--- config.mk ---
export PLATFORM = ihp-sg13g2
export DESIGN_NAME = play_sequencer
export DESIGN_NICKNAME = d
export VERILOG_FILES = /design/src/rtl/play_pkg.sv /design/src/rtl/play_sequencer_tick.sv /design/src/rtl/play_sequencer.sv
export SDC_FILE = /design/constraint.sdc
export NUM_CORES = 1
export LEC_CHECK = 0
export ABC_AREA = 1
export BUFFER_PORTS_ARGS = -buffer_cell sg13g2_buf_4
export CAP_MARGIN = 20
export CORE_MARGIN = 22
export CORE_UTILIZATION = 58
export CTS_CLUSTER_DIAMETER = 40
export DETAILED_ROUTE_END_ITERATION = 7
export HOLD_SLACK_MARGIN = 0.03
export PLACE_DENSITY = 0.82
export SLEW_MARGIN = 25
export SYNTH_ARGS = -nofsm -noshare
export SYNTH_HDL_FRONTEND = slang
export SYNTH_HIERARCHICAL = 1
export SYNTH_SLANG_ARGS = --single-unit
--- constraint.sdc ---
create_clock -name clk -period 2 [get_ports clk]
set_input_delay 0.2 -clock clk [delete_from_list [all_inputs] [get_ports clk]]
set_output_delay 0.2 -clock clk [all_outputs]
set_load 0.05 [all_outputs]
--- src/rtl/play_pkg.sv ---
// Shared types and score-word layout for the play-mode sequencer.
// The word is packed as {dur, notes, shift}, with shift in the LSBs.
package play_pkg;

  typedef enum logic [2:0] {
    IDLE,
    FETCH,
    PLAY,
    GAP,
    FINISH
  } state_t;

  localparam int SHIFT_LSB = 0;
  localparam int END_DUR   = 0;

  function automatic int notes_lsb(input int shift_w);
    return SHIFT_LSB + shift_w;
  endfunction

  function automatic int dur_lsb(input int shift_w, input int note_w);
    return SHIFT_LSB + shift_w + note_w;
  endfunction

endpackage

--- src/rtl/play_sequencer_tick.sv ---
// Tempo prescaler: counts 0..TICK_DIV-1 while run is high and flags the last count as a tick.
module tick_divider #(
  parameter int TICK_DIV = 6_250_000
) (
  input  logic clk,
  input  logic rst_n,
  input  logic clr,
  input  logic run,
  output logic tick
);

  localparam int CNT_W = $clog2(TICK_DIV);
  localparam logic [CNT_W-1:0] LAST = CNT_W'(TICK_DIV - 1);

  logic [CNT_W-1:0] count;

  assign tick = run && (count == LAST);

  // Holding (run low) keeps the partial tick so a resume continues where it stopped.
  always_ff @(posedge clk or negedge rst_n) begin
    if (!rst_n) begin
      count <= '0;
    end else if (clr) begin
      count <= '0;
    end else if (run) begin
      count <= tick ? '0 : count + CNT_W'(1);
    end
  end

endmodule

--- src/rtl/play_sequencer.sv ---
// Walks a stored score over a request/valid port and drives the tone generator,
// holding each note for its duration in tempo ticks with a silent gap between notes.
module play_sequencer
  import play_pkg::*;
#(
  parameter int NOTE_W    = 8,
  parameter int SHIFT_W   = 2,
  parameter int DUR_W     = 4,
  parameter int ADDR_W    = 7,
  parameter int TICK_DIV  = 6_250_000,
  parameter int GAP_TICKS = 1
) (
  input  logic                        clk,
  input  logic                        rst_n,
  input  logic                        en,
  input  logic                        pause,
  input  logic                        loop,
  output logic                        rd_req,
  output logic [ADDR_W-1:0]           rd_addr,
  input  logic                        rd_valid,
  input  logic [DUR_W+NOTE_W+SHIFT_W-1:0] rd_data,
  output logic [NOTE_W-1:0]           notes,
  output logic [SHIFT_W-1:0]          shift,
  output logic                        sd,
  output logic                        busy,
  output logic                        done
);

  localparam int NOTES_LSB = notes_lsb(SHIFT_W);
  localparam int DUR_LSB   = dur_lsb(SHIFT_W, NOTE_W);
  localparam int GAP_W     = $clog2(GAP_TICKS + 2);
  localparam logic [ADDR_W-1:0] LAST_ADDR = '1;

  state_t              state;
  logic [DUR_W-1:0]    dur_cnt;
  logic [GAP_W-1:0]    gap_cnt;
  logic [NOTE_W-1:0]   note_lat;

  logic [DUR_W-1:0]    word_dur;
  logic [NOTE_W-1:0]   word_notes;
  logic [SHIFT_W-1:0]  word_shift;

  logic tick, presc_run, presc_clr;
  logic play_end, gap_end, next_fetch, end_hit;

  assign word_dur   = rd_data[DUR_LSB +: DUR_W];
  assign word_notes = rd_data[NOTES_LSB +: NOTE_W];
  assign word_shift = rd_data[SHIFT_LSB +: SHIFT_W];

  assign presc_run = ((state == PLAY) || (state == GAP)) && !pause;
  assign presc_clr = !en || !((state == PLAY) || (state == GAP));

  tick_divider #(
    .TICK_DIV (TICK_DIV)
  ) u_tick (
    .clk   (clk),
    .rst_n (rst_n),
    .clr   (presc_clr),
    .run   (presc_run),
    .tick  (tick)
  );

  // A step past the last address counts as the end marker, so no wrapped read is issued.
  always_comb begin
    play_end   = (state == PLAY) && tick && (dur_cnt == DUR_W'(1));
    gap_end    = (state == GAP) && tick && (gap_cnt == GAP_W'(1));
    next_fetch = gap_end || (play_end && (GAP_TICKS == 0));
    end_hit    = ((state == FETCH) && rd_valid && (word_dur == DUR_W'(END_DUR)))
               || (next_fetch && (rd_addr == LAST_ADDR));
  end

  always_ff @(posedge clk or negedge rst_n) begin
    if (!rst_n) begin
      state    <= IDLE;
      dur_cnt  <= '0;
      gap_cnt  <= '0;
      note_lat <= '0;
      rd_req   <= 1'b0;
      rd_addr  <= '0;
      notes    <= '0;
      shift    <= '0;
      sd       <= 1'b0;
      busy     <= 1'b0;
      done     <= 1'b0;
    end else if (!en) begin
      state    <= IDLE;
      dur_cnt  <= '0;
      gap_cnt  <= '0;
      note_lat <= '0;
      rd_req   <= 1'b0;
      rd_addr  <= '0;
      notes    <= '0;
      shift    <= '0;
      sd       <= 1'b0;
      busy     <= 1'b0;
      done     <= 1'b0;
    end else begin
      done <= 1'b0;
      if (end_hit) begin
        notes   <= '0;
        rd_addr <= '0;
        if (loop) begin
          state  <= FETCH;
          rd_req <= 1'b1;
          sd     <= !pause;
          busy   <= 1'b1;
        end else begin
          state  <= FINISH;
          rd_req <= 1'b0;
          shift  <= '0;
          sd     <= 1'b0;
          busy   <= 1'b0;
          done   <= 1'b1;
        end
      end else if (next_fetch) begin
        state   <= FETCH;
        rd_req  <= 1'b1;
        rd_addr <= rd_addr + ADDR_W'(1);
        notes   <= '0;
        sd      <= 1'b1;
      end else begin
        case (state)
          IDLE: begin
            state   <= FETCH;
            rd_req  <= 1'b1;
            rd_addr <= '0;
            sd      <= !pause;
            busy    <= 1'b1;
          end
          FETCH: begin
            sd <= !pause;
            if (rd_valid) begin
              state    <= PLAY;
              rd_req   <= 1'b0;
              dur_cnt  <= word_dur;
              note_lat <= word_notes;
              shift    <= word_shift;
              notes    <= pause ? '0 : word_notes;
            end
          end
          PLAY: begin
            sd <= !pause;
            if (play_end) begin
              state   <= GAP;
              gap_cnt <= GAP_W'(GAP_TICKS);
              notes   <= '0;
            end else begin
              if (tick) dur_cnt <= dur_cnt - DUR_W'(1);
              notes <= pause ? '0 : note_lat;
            end
          end
          GAP: begin
            sd    <= !pause;
            notes <= '0;
            if (tick) gap_cnt <= gap_cnt - GAP_W'(1);
          end
          FINISH: begin
            busy <= 1'b0;
          end
          default: begin
            state <= IDLE;
          end
        endcase
      end
    end
  end

endmodule

### Word-level counts from Yosys, hierarchy flattened

Index checks and enable logic that the tools add are counted.

* register bits after elaboration: 61
* input port bits: 20
* output and inout port bits: 21
* logic and storage cells: 139

* add/subtract/negate cells: 4
* equality and inequality tests: 31
* muxes and demuxes: 64
* reductions and logical operators: 28

Operators with widths (number)
* 8-bit 2-to-1 mux: 12
* 23-bit 2-to-1 mux: 3
* 7-bit 2-to-1 mux: 4
* 4-bit 2-to-1 mux: 6
* 8-bit case mux with 3 select lines: 1
* 23-bit by 1-bit adder with 23-bit output, second input constant: 1
* 23-bit == test, second input constant: 1
* 2-bit 2-to-1 mux: 11
* 3-bit 2-to-1 mux: 6
* 3-bit != test, second input constant: 6
* 1-bit 2-to-1 mux: 16
* 3-bit by 1-bit != test with 1-bit output, second input constant: 4
* 3-bit case mux with 4 select lines: 1
* 5-bit != test, second input constant: 2
* 1-bit logical AND: 9
* 4-bit by 1-bit != test with 1-bit output, second input constant: 2
* 4-bit by 2-bit != test with 1-bit output, second input constant: 2
* 4-bit case mux with 2 select lines: 1
* 4-bit AND reduction: 2
* 7-bit by 1-bit adder with 7-bit output, second input constant: 1
* 7-bit == test, second input constant: 1
* 3-bit by 2-bit == test with 1-bit output, second input constant: 2
* 6-bit by 1-bit != test with 1-bit output, second input constant: 1
* 2-bit AND reduction: 3
* 22 further kinds: 29

### Logic depth before layout (Yosys ltp)

Gate-level depths: netlist (run 1).

* depth in word-level cells: 11
* mapped depth: 17
* depth with buffers taken out: 17

### Modules after synthesis

Netlist (run 1), hierarchy kept.

Modules (own cells, without submodules)
* play_sequencer: times used 1, cells each 258, area an instance 3706.4 µm², seq. area each 1861.6 µm²
* tick_divider: times used 1, cells each 154, area an instance 2200.9 µm², seq. area each 1126.7 µm²

### Least setup slack after synthesis (run 1)

OpenSTA, ideal clock, no wires.

* path kind: reg-to-reg
* start: register state[1]
* end: register rd_addr[3]
* setup time: 120 ps
* arrival time: 1604 ps
* required time: 1880 ps
* slack: 276 ps
* stages on the path, launching flop included: 18
* buffers on the path: 0
* clock period less this slack: 1724 ps
* path through: dfrbpq_1 -> inv_4 -> nor2_2 -> inv_4 -> nor2_1 -> nand3_1 -> nor3_1 -> and2_1 -> inv_1 -> nor2_2 -> nand2_2 -> nand2_2 -> nand2_2 -> nand2_2 -> inv_2 -> nand2_2 -> a21oi_2 -> nor2_2

* longest elaborated chain between the ends: 10
* elaborated cells between the ends (all ways): 17
* classes of those cells: eq/ne: 4; mux: 3; reduce/logical: 10

RTL lines
* start, declared: RTL line play_sequencer.sv:34 `state_t state;`
* start signal, assigned: RTL line play_sequencer.sv:74 `state <= IDLE;`
* start signal, assigned: RTL line play_sequencer.sv:86 `state <= IDLE;`
* start signal, assigned: RTL line play_sequencer.sv:103 `state <= FETCH;`
* 3-bit by 2-bit == test with 1-bit output: RTL line play_sequencer.sv:50 `assign presc_run = ((state == PLAY) || (state == GAP)) && !pause;`
* 1-bit logical OR (*): RTL line play_sequencer.sv:50
* 1-bit logical AND (*): RTL line play_sequencer.sv:50
* named net presc_run: RTL line play_sequencer.sv:43 `logic tick, presc_run, presc_clr;`
* 1-bit logical AND (*): RTL line play_sequencer_tick.sv:17 `assign tick = run && (count == LAST);`
* named net tick: RTL line play_sequencer.sv:43
* 1-bit logical AND (*) (2 in a row): RTL line play_sequencer.sv:66 `gap_end = (state == GAP) && tick && (gap_cnt == GAP_W'(1));`
* 1-bit logical AND: RTL line play_sequencer.sv:69 `|| (next_fetch && (rd_addr == LAST_ADDR));`
* 1-bit logical OR: RTL line play_sequencer.sv:69
* 7-bit 2-to-1 mux: RTL line play_sequencer.sv:99 `if (end_hit) begin`
* 7-bit 2-to-1 mux: RTL line play_sequencer.sv:85 `end else if (!en) begin`
* end signal, assigned: RTL line play_sequencer.sv:118 `rd_addr <= rd_addr + ADDR_W'(1);`
* end, declared: RTL line play_sequencer.sv:19 `output logic [ADDR_W-1:0] rd_addr,`

The timed path passes the listed nets; every way through them passes the cells marked *.
A chain may end at the register's enable or synchronous reset.

### Worst setup path after layout (run 1)

* start: register state[1]
* end: register notes[0]

* longest elaborated chain between the ends: 11
* elaborated cells between the ends (all ways): 22
* classes of those cells: eq/ne: 5; mux: 5; reduce/logical: 12

RTL lines
* 3-bit by 2-bit == test with 1-bit output: RTL line play_sequencer.sv:50
* 1-bit logical OR (*): RTL line play_sequencer.sv:50
* 1-bit logical AND (*): RTL line play_sequencer.sv:50
* named net presc_run: RTL line play_sequencer.sv:43
* 1-bit logical AND (*): RTL line play_sequencer_tick.sv:17
* named net tick: RTL line play_sequencer.sv:43
* 1-bit logical AND (2 in a row): RTL line play_sequencer.sv:65 `play_end = (state == PLAY) && tick && (dur_cnt == DUR_W'(1));`
* 8-bit 2-to-1 mux: RTL line play_sequencer.sv:143 `if (play_end) begin`
* 8-bit case mux with 3 select lines: RTL line play_sequencer.sv:122 `case (state)`
* 8-bit 2-to-1 mux: RTL line play_sequencer.sv:115 `end else if (next_fetch) begin`
* 8-bit 2-to-1 mux: RTL line play_sequencer.sv:99
* 8-bit 2-to-1 mux: RTL line play_sequencer.sv:85
* end signal, assigned: RTL line play_sequencer.sv:138 `notes <= pause ? '0 : word_notes;`
* end signal, assigned: RTL line play_sequencer.sv:149 `notes <= pause ? '0 : note_lat;`
* end, declared: RTL line play_sequencer.sv:22 `output logic [NOTE_W-1:0] notes,`

Marks and branches as above.

==> load_flow_metrics.sql, run 1 <==
INSERT INTO impl_metrics (metric_group, metric, value, unit) VALUES
('status', 'status', 'finished with violations', ''),
('status', 'failing_checks', 'fanout limit', ''),
('placed_design', 'gp_congestion', '0.495', ''),
('timing', 'min_period_over_period', '0.906', ''),
('routing', 'drt_first_iter_violations', '177', ''),
('timing', 'timing_max_transition_violations_final', '0', ''),
('clocking', 'worstSkewPairLatency', '0.33', 'ns'),
('yosys', 'synth_warnings', '4', ''),
('yosys', 'synth.top_cell.area_share', '0.506', ''),
('floorplanning', 'die_height', '145', 'µm'),
('clocking', 'cts.repair_timing.setup_buffer_count', '0', ''),
('flow_run', 'number_of_violations_of_the_max_capacitance_limit', '0', ''),
('yosys', 'netlist_top_cells_count', 'sg13g2_inv_1 (75), sg13g2_dfrbpq_1 (61), sg13g2_nand2_1 (61)', ''),
('yosys', 'ys_seq_area_frac', '0.506', ''),
('power_and_ir_drop', 'power.sequential.fraction', '0.539', ''),
('global_routing', 'globalRouteOverflowTotal', '0', ''),
('power_and_ir_drop', 'vdd.ir_drop.worst', '6.03', 'mV'),
('layout', 'final_area', '7050', 'µm²'),
('timing', 'timing.final.crit_period', '1.81', 'ns'),
('power_and_ir_drop', 'swShare', '0.238', ''),
('yosys', 'synthesis.instances', '412', ''),
('layout', 'drive_above_1_share', '0.190', ''),
('global_routing', 'grt_first_pass_wirelength', '17500', 'µm'),
('power_and_ir_drop', 'comb_power_share', '0.189', ''),
('yosys', 'ys_seq_elements', '61', ''),
('global_routing', 'first_global_vias', '2885', ''),
('placed_design', 'dpl_worst_slack', '0.213', 'ns'),
('floorplanning', 'core_area', '9910', 'µm²'),
('timing', 'transition_at_the_pin_with_the_smallest_max_transition_slack', '0.372', 'ns'),
('clocking', 'cts_tree', 'done', ''),
('timing', 'achievable-frequency', '0.552', 'GHz'),
('clocking', 'cts.sinks', '61', ''),
('worst_setup_path', 'critical_path_class', 'reg2reg', ''),
('power_and_ir_drop', 'switching_power', '0.823', 'mW'),
('worst_setup_path', 'path_max_fanout', '8', ''),
('yosys', 'synthTopCellsByArea', 'sg13g2_dfrbpq_1 (51%), sg13g2_nand2_1 (7.5%), sg13g2_inv_1 (6.9%), sg13g2_o21ai_1 (6.6%), sg13g2_nor2_1 (3.7%)', ''),
('power_and_ir_drop', 'power.density_cell_area', '491', 'nW/µm²'),
('yosys', 'synth_cell_types', '28', ''),
('timing', 'maxSlewHeadroom', '0.852', ''),
('placed_design', 'dp_hpwl', '8460', 'µm'),
('routing', 'num_vias', '2993', ''),
('placed_design', 'placement.io_buffers', '40', ''),
('power_and_ir_drop', 'total_leakage_power', '223', 'nW'),
('worst_setup_path', 'worst_setup_path_end_kind', 'flip-flop', ''),
('global_routing', 'number_of_antenna_violations_at_the_first_check_in_global_routing', '0', ''),
('clocking', 'cts.repair.resized', '0', ''),
('timing', 'totalNegativeSetupSlack', '0', 'ns'),
('layout', 'antenna_cells_inserted', '0', ''),
('routing', 'wire_per_inst', '22.4', 'µm'),
('routing', 'route.metal4.wl', '558', 'µm'),
('timing', 'fin_hold_ws', '0.0546', 'ns'),
('timing', 'number_of_max_fanout_violations_in_the_final_report', '1', ''),
('power_and_ir_drop', 'clock_power_share', '0.272', ''),
('yosys', 'synth_most_common_cell', 'sg13g2_inv_1', ''),
('yosys', 'post_synth_instance_area', '5910', 'µm²'),
('placed_design', 'placed_cell_area', '6560', 'µm²'),
('clocking', 'cts.root.buffer_cell', 'sg13g2_buf_4', ''),
('timing', 'fin_worst_setup_slack', '0.188', 'ns'),
('floorplanning', 'start_util', '0.596', ''),
('timing', 'rsz0062_at_grt', 'no', ''),
('timing', 'number_of_hold_violations_in_the_final_report', '0', ''),
('yosys', 'synth_area_per_cell', '14.3', 'µm²'),
('worst_hold_path', 'holdCritPathClass', 'in2reg', ''),
('worst_setup_path', 'critPathArrivalTime', '2.02', 'ns'),
('power_and_ir_drop', 'p_int', '2.64', 'mW'),
('yosys', 'syn-num-nets', '432', ''),
('yosys', 'synth.largest_area_cell', 'sg13g2_dfrbpq_1', ''),
('layout', 'num-fill-cells', '462', ''),
('routing', 'dr.max_layer_used', 'Metal4', ''),
('routing', 'metal3_wl_post_dr', '4390', 'µm'),
('clocking', 'post_cts_hold_buffer_count', '0', '');
==> worst paths after layout <==
path                       cells past startpoint          endpoint  slack (ns)             start
min in group asynchronous                      1       note_lat[0]        0.07             rst_n
hold reg to reg                                2  u_tick/count[20]        0.29  u_tick/count[20]
setup / recovery                              16          notes[0]        0.19          state[1]
hold / removal                                 3       note_lat[4]        0.05        rd_data[6]
max in group asynchronous                      3  u_tick/count[18]        1.40             rst_n
setup reg to reg                              16          notes[0]        0.19          state[1]
==> layer usage <==
layer,vias to the layer above,track usage
Metal1,1546,-
Metal2,1343,0.198
Metal3,104,0.106
Metal4,0,0.000657
Metal5,-,0
==> flip-flops by register name, indices dropped and copies added (netlist names) <==
register,flops
busy,1
done,1
dur_cnt,4
gap_cnt,2
note_lat,8
notes,8
rd_addr,7
rd_req,1
sd,1
shift,2
state,3
u_tick/count,23
==> worst max-delay path, cell delays in order (launching register included) <==
cell             delay (ns)
sg13g2_dfrbpq_1        0.21
sg13g2_inv_4           0.05
sg13g2_nor2_2          0.12
sg13g2_inv_4           0.04
sg13g2_nor2_1          0.08
sg13g2_nand3_1         0.10
sg13g2_nor3_1          0.13
sg13g2_and2_1          0.13
sg13g2_inv_1           0.05
sg13g2_nor2_2          0.09
sg13g2_nand2_2         0.08
sg13g2_nand2_2         0.08
sg13g2_nor2_2          0.07
sg13g2_nand2_2         0.06
sg13g2_buf_1           0.15
sg13g2_buf_1           0.16
sg13g2_o21ai_1         0.07
==> stage by stage <==
stage,power (mW),instances
2_1_floorplan,2.32,412
3_3_place_gp,2.51,465
3_5_place_dp,2.52,465
4_1_cts,3.47,485
5_1_grt,3.61,490
6_report,3.47,490
==> cells by family (layout without fill, tap and decap cells) <==
kind of cell	after synthesis	count (layout)	synth area share
compound gates	74	74	0.118
xor+xnor	2	2	0.00491
buf+inv	85	163	0.0863
flops	61	61	0.506
simple gates	190	190	0.285
==> cell type report <==
class                           instances  area, µm²  area share
Clock inverter                          3       16.3     0.00231
Sequential cell                        61       2990       0.424
Inverter                               81        463      0.0656
Multi-Input combinational cell        266       2410       0.342
Timing Repair Buffer                   62        786       0.111
Clock buffer                           17        392      0.0556
==> layout by cell type (no fill, tap or decap) <==
cell type / instances
sg13g2_nand3_1: 20
sg13g2_buf_1: 17
sg13g2_nand2_1: 61
sg13g2_inv_2: 3
sg13g2_dfrbpq_1: 61
sg13g2_dlygate4sd3_1: 5
sg13g2_inv_1: 78
sg13g2_nand3b_1: 9
sg13g2_o21ai_1: 43
sg13g2_nor2_2: 12
sg13g2_nor4_1: 3
sg13g2_nor3_1: 20
sg13g2_a21oi_2: 1
sg13g2_a22oi_1: 11
sg13g2_inv_4: 3
sg13g2_and3_1: 1
sg13g2_or2_1: 1
sg13g2_nor3_2: 3
sg13g2_nor2_1: 30
sg13g2_and2_1: 3
sg13g2_nand4_1: 7
sg13g2_nor2b_2: 1
sg13g2_a21oi_1: 19
sg13g2_xnor2_1: 2
sg13g2_buf_4: 41
sg13g2_nand2b_1: 2
sg13g2_nand2_2: 13
sg13g2_buf_8: 16
sg13g2_nor2b_1: 4
==> power by group through the flow <==
| stage | Clock, mW | Combinational [mW] | Sequential (mW) |
|---|---|---|---|
| 2_1_floorplan | 0 | 0.382 | 1.94 |
| 3_3_place_gp | 0 | 0.629 | 1.88 |
| 3_5_place_dp | 0 | 0.640 | 1.88 |
| 4_1_cts | 0.957 | 0.644 | 1.87 |
| 5_1_grt | 1.02 | 0.714 | 1.88 |
| 6_report | 0.943 | 0.655 | 1.87 |
(Power assumes the default switching activity.)
==> run 2: changes to the inputs <==
--- a/config.mk
+++ b/config.mk
@@ -8,7 +8,7 @@
 export ABC_AREA = 1
 export BUFFER_PORTS_ARGS = -buffer_cell sg13g2_buf_4
 export CAP_MARGIN = 20
-export CORE_MARGIN = 22
+export CORE_MARGIN = 20
 export CORE_UTILIZATION = 58
 export CTS_CLUSTER_DIAMETER = 40
 export DETAILED_ROUTE_END_ITERATION = 7
==> constraint.sdc (replaced) <==
create_clock -name clk -period 2 [get_ports clk]
set_input_delay 0.4 -clock clk [delete_from_list [all_inputs] [get_ports clk]]
set_output_delay 0.4 -clock clk [all_outputs]
set_load 0.05 [all_outputs]
==> run 2 against run 1 <==
  * The run still ends with fanout limit unresolved
  * Largest power group unchanged
  * First-iteration DRC count up 16%
  * Fmax fell by 2.0%
  * Core utilization is 2.5 points higher
  * Global-route usage grew 0.47 points
==> load_flow_metrics.sql, run 2 (same netlist as run 1, synthesis figures left out) <==
INSERT INTO impl_metrics (metric_group, metric, value, unit) VALUES
('status', 'status', 'finished with violations', ''),
('status', 'failing_checks', 'fanout limit', ''),
('routing', 'metal3_wl_post_dr', '4300', 'µm'),
('floorplanning', 'row_count', '25', ''),
('worst_setup_path', 'critPathArrivalTime', '2.04', 'ns'),
('routing', 'antenna_violating_nets_post_route', '0', ''),
('timing', 'number_of_hold_violations_in_the_final_report', '0', ''),
('routing', 'drt_first_iter_violations', '206', ''),
('clocking', 'worst_setup_hold_path_clk_slew', '0.03', 'ns'),
('timing', 'transition_at_the_pin_with_the_smallest_max_transition_slack', '0.371', 'ns'),
('worst_setup_path', 'required', '2.19', 'ns'),
('floorplanning', 'die_height', '141', 'µm'),
('worst_setup_path', 'cp_slowest_stage_delay', '0.22', 'ns'),
('layout', 'top_register', 'u_tick/count', ''),
('routing', 'drt_drc_violations_left', '0', ''),
('floorplanning', 'core_area', '9480', 'µm²'),
('routing', 'routedLengthmetal2', '5940', 'µm'),
('worst_setup_path', 'path_max_fanout', '5', ''),
('timing', 'totalNegativeSetupSlack', '0', 'ns'),
('worst_setup_path', 'worstPathCellList', 'nor2_2 -> inv_4 -> nor2_1 -> nand3_1 -> nor3_1 -> and2_1 -> buf_1 -> nand3_1 -> nand2_1 -> o21ai_1 -> o21ai_1 -> nand3_1 -> o21ai_1', ''),
('global_routing', 'first_global_vias', '2881', ''),
('clocking', 'worstSkewPairLatency', '0.33', 'ns'),
('global_routing', 'grt_usage', '0.0778', ''),
('routing', 'route.metal4.wl', '597', 'µm'),
('floorplanning', 'die_area', '19900', 'µm²'),
('floorplanning', 'io_pins', '41', ''),
('clocking', 'clock_path_buffers', '2', ''),
('worst_setup_path', 'timing.critical_path.from_type', 'flip-flop', ''),
('routing', 'num_vias', '2930', ''),
('global_routing', 'number_of_antenna_violations_at_the_first_check_in_global_routing', '0', ''),
('layout', 'utilization', '0.737', ''),
('layout', 'finish.net_count', '506', ''),
('layout', 'number_of_flip_flops_in_the_largest_register', '23', ''),
('clocking', 'cts_buffers', '17', ''),
('power_and_ir_drop', 'total_leakage_power', '196', 'nW'),
('routing', 'dr.pass1.iters', '4', ''),
('clocking', 'cts_tree', 'done', ''),
('timing', 'clock_skew', '0.00282', 'ns'),
('timing', 'maxSlewHeadroom', '0.852', ''),
('timing', 'number_of_max_fanout_violations_in_the_final_report', '1', ''),
('flow_run', 'number_of_violations_of_the_max_capacitance_limit', '0', ''),
('worst_setup_path', 'crit_buf_inv', '2', ''),
('layout', 'registers_with_the_highest_flip_flop_counts', 'u_tick/count (23), note_lat (8), notes (8)', ''),
('floorplanning', 'die_w', '141', 'µm'),
('clocking', 'htree_num_levels', '4', ''),
('timing', 'achievable-frequency', '0.541', 'GHz'),
('worst_setup_path', 'timing.critical_path.slowest_stage_cell', 'sg13g2_dfrbpq_1', ''),
('worst_setup_path', 'critical_path_class', 'reg2reg', ''),
('timing', 'min_period_over_period', '0.925', ''),
('timing', 'setup_viol', '0', ''),
('power_and_ir_drop', 'vdd.ir_drop.worst', '3.89', 'mV'),
('layout', 'antenna_cells_inserted', '0', ''),
('layout', 'final_area', '6990', 'µm²'),
('worst_setup_path', 'worst_setup_path_end_kind', 'flip-flop', ''),
('global_routing', 'globalRouteOverflowTotal', '0', ''),
('layout', 'drive_above_1_share', '0.193', ''),
('floorplanning', 'start_util', '0.623', ''),
('timing', 'fin_worst_setup_slack', '0.151', 'ns'),
('layout', 'num-fill-cells', '451', ''),
('timing', 'rsz0062_at_grt', 'no', ''),
('placed_design', 'gp_congestion', '0.507', ''),
('routing', 'wire_per_inst', '22.3', 'µm'),
('layout', 'final_cell_mix', 'sg13g2_inv_1 (78), sg13g2_nand2_1 (61), sg13g2_dfrbpq_1 (61)', ''),
('worst_setup_path', 'timing.critical_path.max_delay_family', 'simple AND/OR/NAND/NOR gates', ''),
('clocking', 'cts.root.buffer_cell', 'sg13g2_buf_4', ''),
('timing', 'timing_max_transition_violations_final', '0', ''),
('worst_hold_path', 'holdCritPathClass', 'in2reg', ''),
('power_and_ir_drop', 'power.density_cell_area', '497', 'nW/µm²'),
('global_routing', 'grt_start_max_net_pins', '17', ''),
('clocking', 'cts.sinks', '61', ''),
('routing', 'post_drt_via_cell_ratio', '6.02', ''),
('placed_design', 'placed_cell_area', '6580', 'µm²'),
('clocking', 'post_cts_hold_buffer_count', '0', ''),
('placed_design', 'dpl_worst_slack', '0.119', 'ns'),
('global_routing', 'grt_first_pass_wirelength', '17400', 'µm'),
('placed_design', 'placement.io_buffers', '40', ''),
('layout', 'mostFrequentLayoutCell', 'sg13g2_inv_1', ''),
('layout', 'area_delta_synth_final', '18.3', '%'),
('floorplanning', 'taps', '0', ''),
('routing', 'routed_wl', '10800', 'µm'),
('timing', 'timing.final.crit_period', '1.85', 'ns'),
('placed_design', 'dp_hpwl', '8510', 'µm');
run 2: changes by cell type in the layout (fill, tap and decap cells not counted):
cell / previous run / this run
sg13g2_buf_1: 17 / 18
sg13g2_buf_2: 0 / 1
sg13g2_dlygate4sd3_1: 5 / 0
run 2: tightest hold or removal path, cell delays in order:
cell            delay (ns)
sg13g2_buf_4          0.06
sg13g2_nand2_1        0.04
sg13g2_o21ai_1        0.04
run 2: metal layers:
metal,vias to the layer above,global-route usage,share of wire
Metal2,1291,0.214,0.55
Metal1,1535,-,-
Metal4,0,0.000950,0.055
Metal5,-,0,0
Metal3,104,0.110,0.40
run 2: through the flow:
stage / cells / hold WS (ns) / total power [mW]
final: 487 / 0.240 / 3.48
after global routing: 487 / 0.220 / 3.60
after CTS: 487 / 0.227 / 3.49
after detailed placement: 467 / 0.289 / 2.53
after global placement: 467 / 0.279 / 2.51
after floorplan: 412 / 0.266 / 2.32
run 2: path summary, 6_finish.rpt:
kind                            startpoint          endpoint  slack, ns  cells past startpoint
min in group asynchronous            rst_n          notes[3]       0.28                      1
worst max register to register    state[2]        gap_cnt[1]       0.15                     13
max in group asynchronous            rst_n  u_tick/count[11]       1.21                      3
worst min register to register      rd_req            rd_req       0.30                      2
worst max-delay path              state[2]        gap_cnt[1]       0.15                     13
worst min-delay path            rd_data[8]       note_lat[6]       0.24                      3
run 2: power breakdown:
| part | total (mW) | switching [mW] | internal, mW |
|---|---|---|---|
| clock network | 0.956 | 0.350 | 0.606 |
| logic | 0.651 | 0.428 | 0.223 |
| registers | 1.87 | 0.0565 | 1.81 |
| total | 3.48 | 0.834 | 2.64 |
run 2: repair_timing:
item	4_1_cts	5_1_grt
setup buffers	0	0
hold endpoints to repair	0	0
gates resized for setup	0	1
setup endpoints to repair	0	1
run 2: layout make-up:
cell class,count,area (µm²),share of cell area
Clock inverter,3,16.3,0.00234
Inverter,81,463,0.0662
Clock buffer,17,392,0.0561
Timing Repair Buffer,59,720,0.103
Sequential cell,61,2990,0.428
Multi-Input combinational cell,266,2410,0.345
==> run 3: changes to the inputs <==
==> constraint.sdc (replaced) <==
create_clock -name clk -period 2.1 [get_ports clk]
set_input_delay 0.42 -clock clk [delete_from_list [all_inputs] [get_ports clk]]
set_output_delay 0.42 -clock clk [all_outputs]
set_load 0.05 [all_outputs]
==> run 3 against run 2 <==
  * The flow still finishes with violations (fanout limit)
  * Sequential power shrank 5%
  * Sequential share of layout area shrank 0.067 points
  * Critical path type unchanged
  * Combinational power decreased by 5.1%
  * First-iteration DRC count down 5.8%
  * Highest routed layer unchanged
  * Clock power is 6.2% lower
  * Via count rose by 0.68%
  * Largest power group unchanged
  * Die area stayed put
  * Core utilization increased by 0.11 points
  * Largest cell class unchanged
==> load_flow_metrics.sql, run 3 (same netlist as run 1, synthesis figures left out) <==
INSERT INTO impl_metrics (metric_group, metric, value, unit) VALUES
('layout', 'mostFrequentLayoutCell', 'sg13g2_inv_1', ''),
('layout', 'registers_with_the_highest_flip_flop_counts', 'u_tick/count (23), note_lat (8), notes (8)', ''),
('clocking', 'worstSkewPairLatency', '0.33', 'ns'),
('global_routing', 'number_of_antenna_violations_at_the_first_check_in_global_routing', '0', ''),
('clocking', 'cts_tree', 'done', ''),
('placed_design', 'dpl.cell_count', '467', ''),
('clocking', 'worst_setup_hold_path_clk_slew', '0.03', 'ns'),
('worst_setup_path', 'cp_slowest_stage_delay', '0.21', 'ns'),
('timing', 'totalNegativeSetupSlack', '0', 'ns'),
('routing', 'routedLengthmetal2', '6030', 'µm'),
('timing', 'number_of_max_fanout_violations_in_the_final_report', '1', ''),
('timing', 'rsz0062_at_grt', 'no', ''),
('routing', 'wire_per_inst', '22.1', 'µm'),
('clocking', 'cts.root.buffer_cell', 'sg13g2_buf_4', ''),
('power_and_ir_drop', 'power.density_cell_area', '471', 'nW/µm²'),
('layout', 'seqCellArea', '2990', 'µm²'),
('routing', 'antenna_violating_nets_post_route', '0', ''),
('floorplanning', 'core_area', '9480', 'µm²'),
('clocking', 'cts.repair_timing.setup_buffer_count', '0', ''),
('global_routing', 'first_global_vias', '2917', ''),
('floorplanning', 'row_count', '25', ''),
('floorplanning', 'die_height', '141', 'µm'),
('worst_setup_path', 'worstPathCellList', 'inv_4 -> nor2_2 -> inv_4 -> nor2_1 -> nand3_1 -> nor3_2 -> and2_1 -> inv_1 -> nor2_2 -> nand2_2 -> nand2_2 -> nor2b_1 -> nor2_2 -> o21ai_1 -> nor2_1 -> a21oi_1', ''),
('layout', 'area_delta_synth_final', '18.5', '%'),
('floorplanning', 'io_pins', '41', ''),
('routing', 'drt_drc_violations_left', '0', ''),
('worst_setup_path', 'required', '2.29', 'ns'),
('routing', 'routed_wl', '10800', 'µm'),
('floorplanning', 'die_w', '141', 'µm'),
('routing', 'drt_first_iter_violations', '194', ''),
('timing', 'clock_skew', '0.00407', 'ns'),
('placed_design', 'placement.io_buffers', '40', ''),
('timing', 'maxSlewHeadroom', '0.858', ''),
('flow_run', 'number_of_violations_of_the_max_capacitance_limit', '0', ''),
('worst_setup_path', 'worst_setup_path_end_kind', 'flip-flop', ''),
('worst_setup_path', 'timing.reg2reg.worst_path_depth', '16', ''),
('layout', 'final_cell_mix', 'sg13g2_inv_1 (78), sg13g2_nand2_1 (61), sg13g2_dfrbpq_1 (61)', ''),
('timing', 'min_period_over_period', '0.927', ''),
('timing', 'setup_viol', '0', ''),
('clocking', 'cts.sinks', '61', ''),
('routing', 'num_vias', '2950', ''),
('layout', 'drive_above_1_share', '0.199', ''),
('worst_setup_path', 'critical_path_class', 'reg2reg', ''),
('worst_hold_path', 'holdCritPathClass', 'in2reg', ''),
('layout', 'finish.net_count', '506', ''),
('layout', 'num-fill-cells', '432', ''),
('timing', 'transition_at_the_pin_with_the_smallest_max_transition_slack', '0.355', 'ns'),
('clocking', 'htree_num_levels', '4', ''),
('layout', 'multiInputGateArea', '2420', 'µm²'),
('worst_setup_path', 'timing.critical_path.slowest_stage_cell', 'sg13g2_dfrbpq_1', ''),
('global_routing', 'grt_start_max_net_pins', '17', ''),
('layout', 'number_of_flip_flops_in_the_largest_register', '23', ''),
('timing', 'achievable-frequency', '0.514', 'GHz'),
('power_and_ir_drop', 'fin_total_pwr', '3.30', 'mW'),
('layout', 'antenna_cells_inserted', '0', ''),
('placed_design', 'dp_hpwl', '8430', 'µm'),
('timing', 'timing.final.crit_period', '1.95', 'ns'),
('worst_setup_path', 'timing.critical_path.from_type', 'flip-flop', ''),
('routing', 'route.metal4.wl', '412', 'µm'),
('routing', 'metal3_wl_post_dr', '4320', 'µm'),
('status', 'status', 'finished with violations', ''),
('worst_hold_path', 'hold_depth', '3', ''),
('timing', 'number_of_hold_violations_in_the_final_report', '0', ''),
('placed_design', 'gp_congestion', '0.514', ''),
('worst_setup_path', 'critPathArrivalTime', '2.14', 'ns'),
('routing', 'dr.max_layer_used', 'Metal4', ''),
('layout', 'finish.cell_count_without_fillers', '487', ''),
('status', 'failing_checks', 'fanout limit', ''),
('layout', 'top_register', 'u_tick/count', ''),
('floorplanning', 'taps', '0', ''),
('timing', 'timing_max_transition_violations_final', '0', ''),
('global_routing', 'globalRouteOverflowTotal', '0', ''),
('global_routing', 'grt_first_pass_wirelength', '17600', 'µm'),
('routing', 'post_drt_via_cell_ratio', '6.06', ''),
('floorplanning', 'die_area', '19900', 'µm²'),
('routing', 'dr.pass1.iters', '4', ''),
('power_and_ir_drop', 'total_leakage_power', '200', 'nW'),
('floorplanning', 'start_util', '0.623', ''),
('worst_setup_path', 'cpMostUsedCell', 'sg13g2_nor2_2', ''),
('worst_setup_path', 'crit_buf_inv', '3', ''),
('clocking', 'clock_path_buffers', '2', ''),
('worst_setup_path', 'critical_path_cell_count', '16', ''),
('worst_setup_path', 'timing.critical_path.max_delay_family', 'simple AND/OR/NAND/NOR gates', ''),
('global_routing', 'grt_usage', '0.0789', ''),
('worst_setup_path', 'path_max_fanout', '8', ''),
('clocking', 'cts_buffers', '17', ''),
('power_and_ir_drop', 'vdd.ir_drop.worst', '3.28', 'mV');
## run 3: cell types whose count changed in the layout (fill, tap and decap cells not counted)
| cell | delta |
|---|---|
| sg13g2_nor3_2 | +1 |
| sg13g2_nor3_1 | -1 |
| sg13g2_buf_1 | -2 |
| sg13g2_buf_2 | +2 |
## run 3: worst register-to-register path: cells and delay by family, from the launching register on
| family | cells | stage delay (ns) |
|---|---|---|
| AND/OR/NAND/NOR | 11 | 1.20 |
| AO/OA/AOI/OAI | 2 | 0.23 |
| flip-flops | 1 | 0.21 |
| buffers and inverters | 3 | 0.18 |
## run 3: per-layer routing
metal   vias to the layer above  GRT usage
Metal3                       74      0.113
Metal2                     1337      0.216
Metal5                        -          0
Metal4                        0          0
Metal1                     1539          -
## run 3: power by group
part           switching [mW]  total (mW)  internal (mW)
Clock                   0.321       0.897          0.576
Combinational           0.406       0.618          0.212
Sequential             0.0559        1.78           1.73
Total                   0.782        3.30           2.51
## run 3: what timing repair did
action	CTS	global route
hold buffers	0	0
resized for setup	0	2
setup endpoints to repair	0	14
hold endpoints to repair	0	0
## run 3: stage by stage
step / hold slack (ns) / utilization / setup WS (ns) / area, µm²
detailed placement: 0.290 / 0.694 / 0.0450 / 6580
floorplan: 0.266 / - / 0.364 / 5910
CTS: 0.251 / 0.737 / 0.0988 / 6990
global placement: 0.282 / 0.694 / 0.274 / 6580
finish: 0.264 / 0.738 / 0.154 / 7000
global route: 0.243 / 0.738 / 0.0385 / 7000
## run 3: layout make-up
cell class                 count  area share
timing repair buffer          59       0.103
sequential                    61       0.427
inverter                      81      0.0661
multi-input combinational    266       0.345
clock inverter                 3     0.00233
clock buffer                  17      0.0560
## run 3: path summary, 6_finish.rpt
kind	start	end	slack [ns]
min in group asynchronous	rst_n	note_lat[6]	0.29
max in group asynchronous	rst_n	u_tick/count[2]	1.27
setup reg to reg	state[1]	dur_cnt[3]	0.15
hold / removal	rd_data[6]	note_lat[4]	0.26
setup / recovery	state[1]	dur_cnt[3]	0.15
hold reg to reg	u_tick/count[12]	u_tick/count[12]	0.30
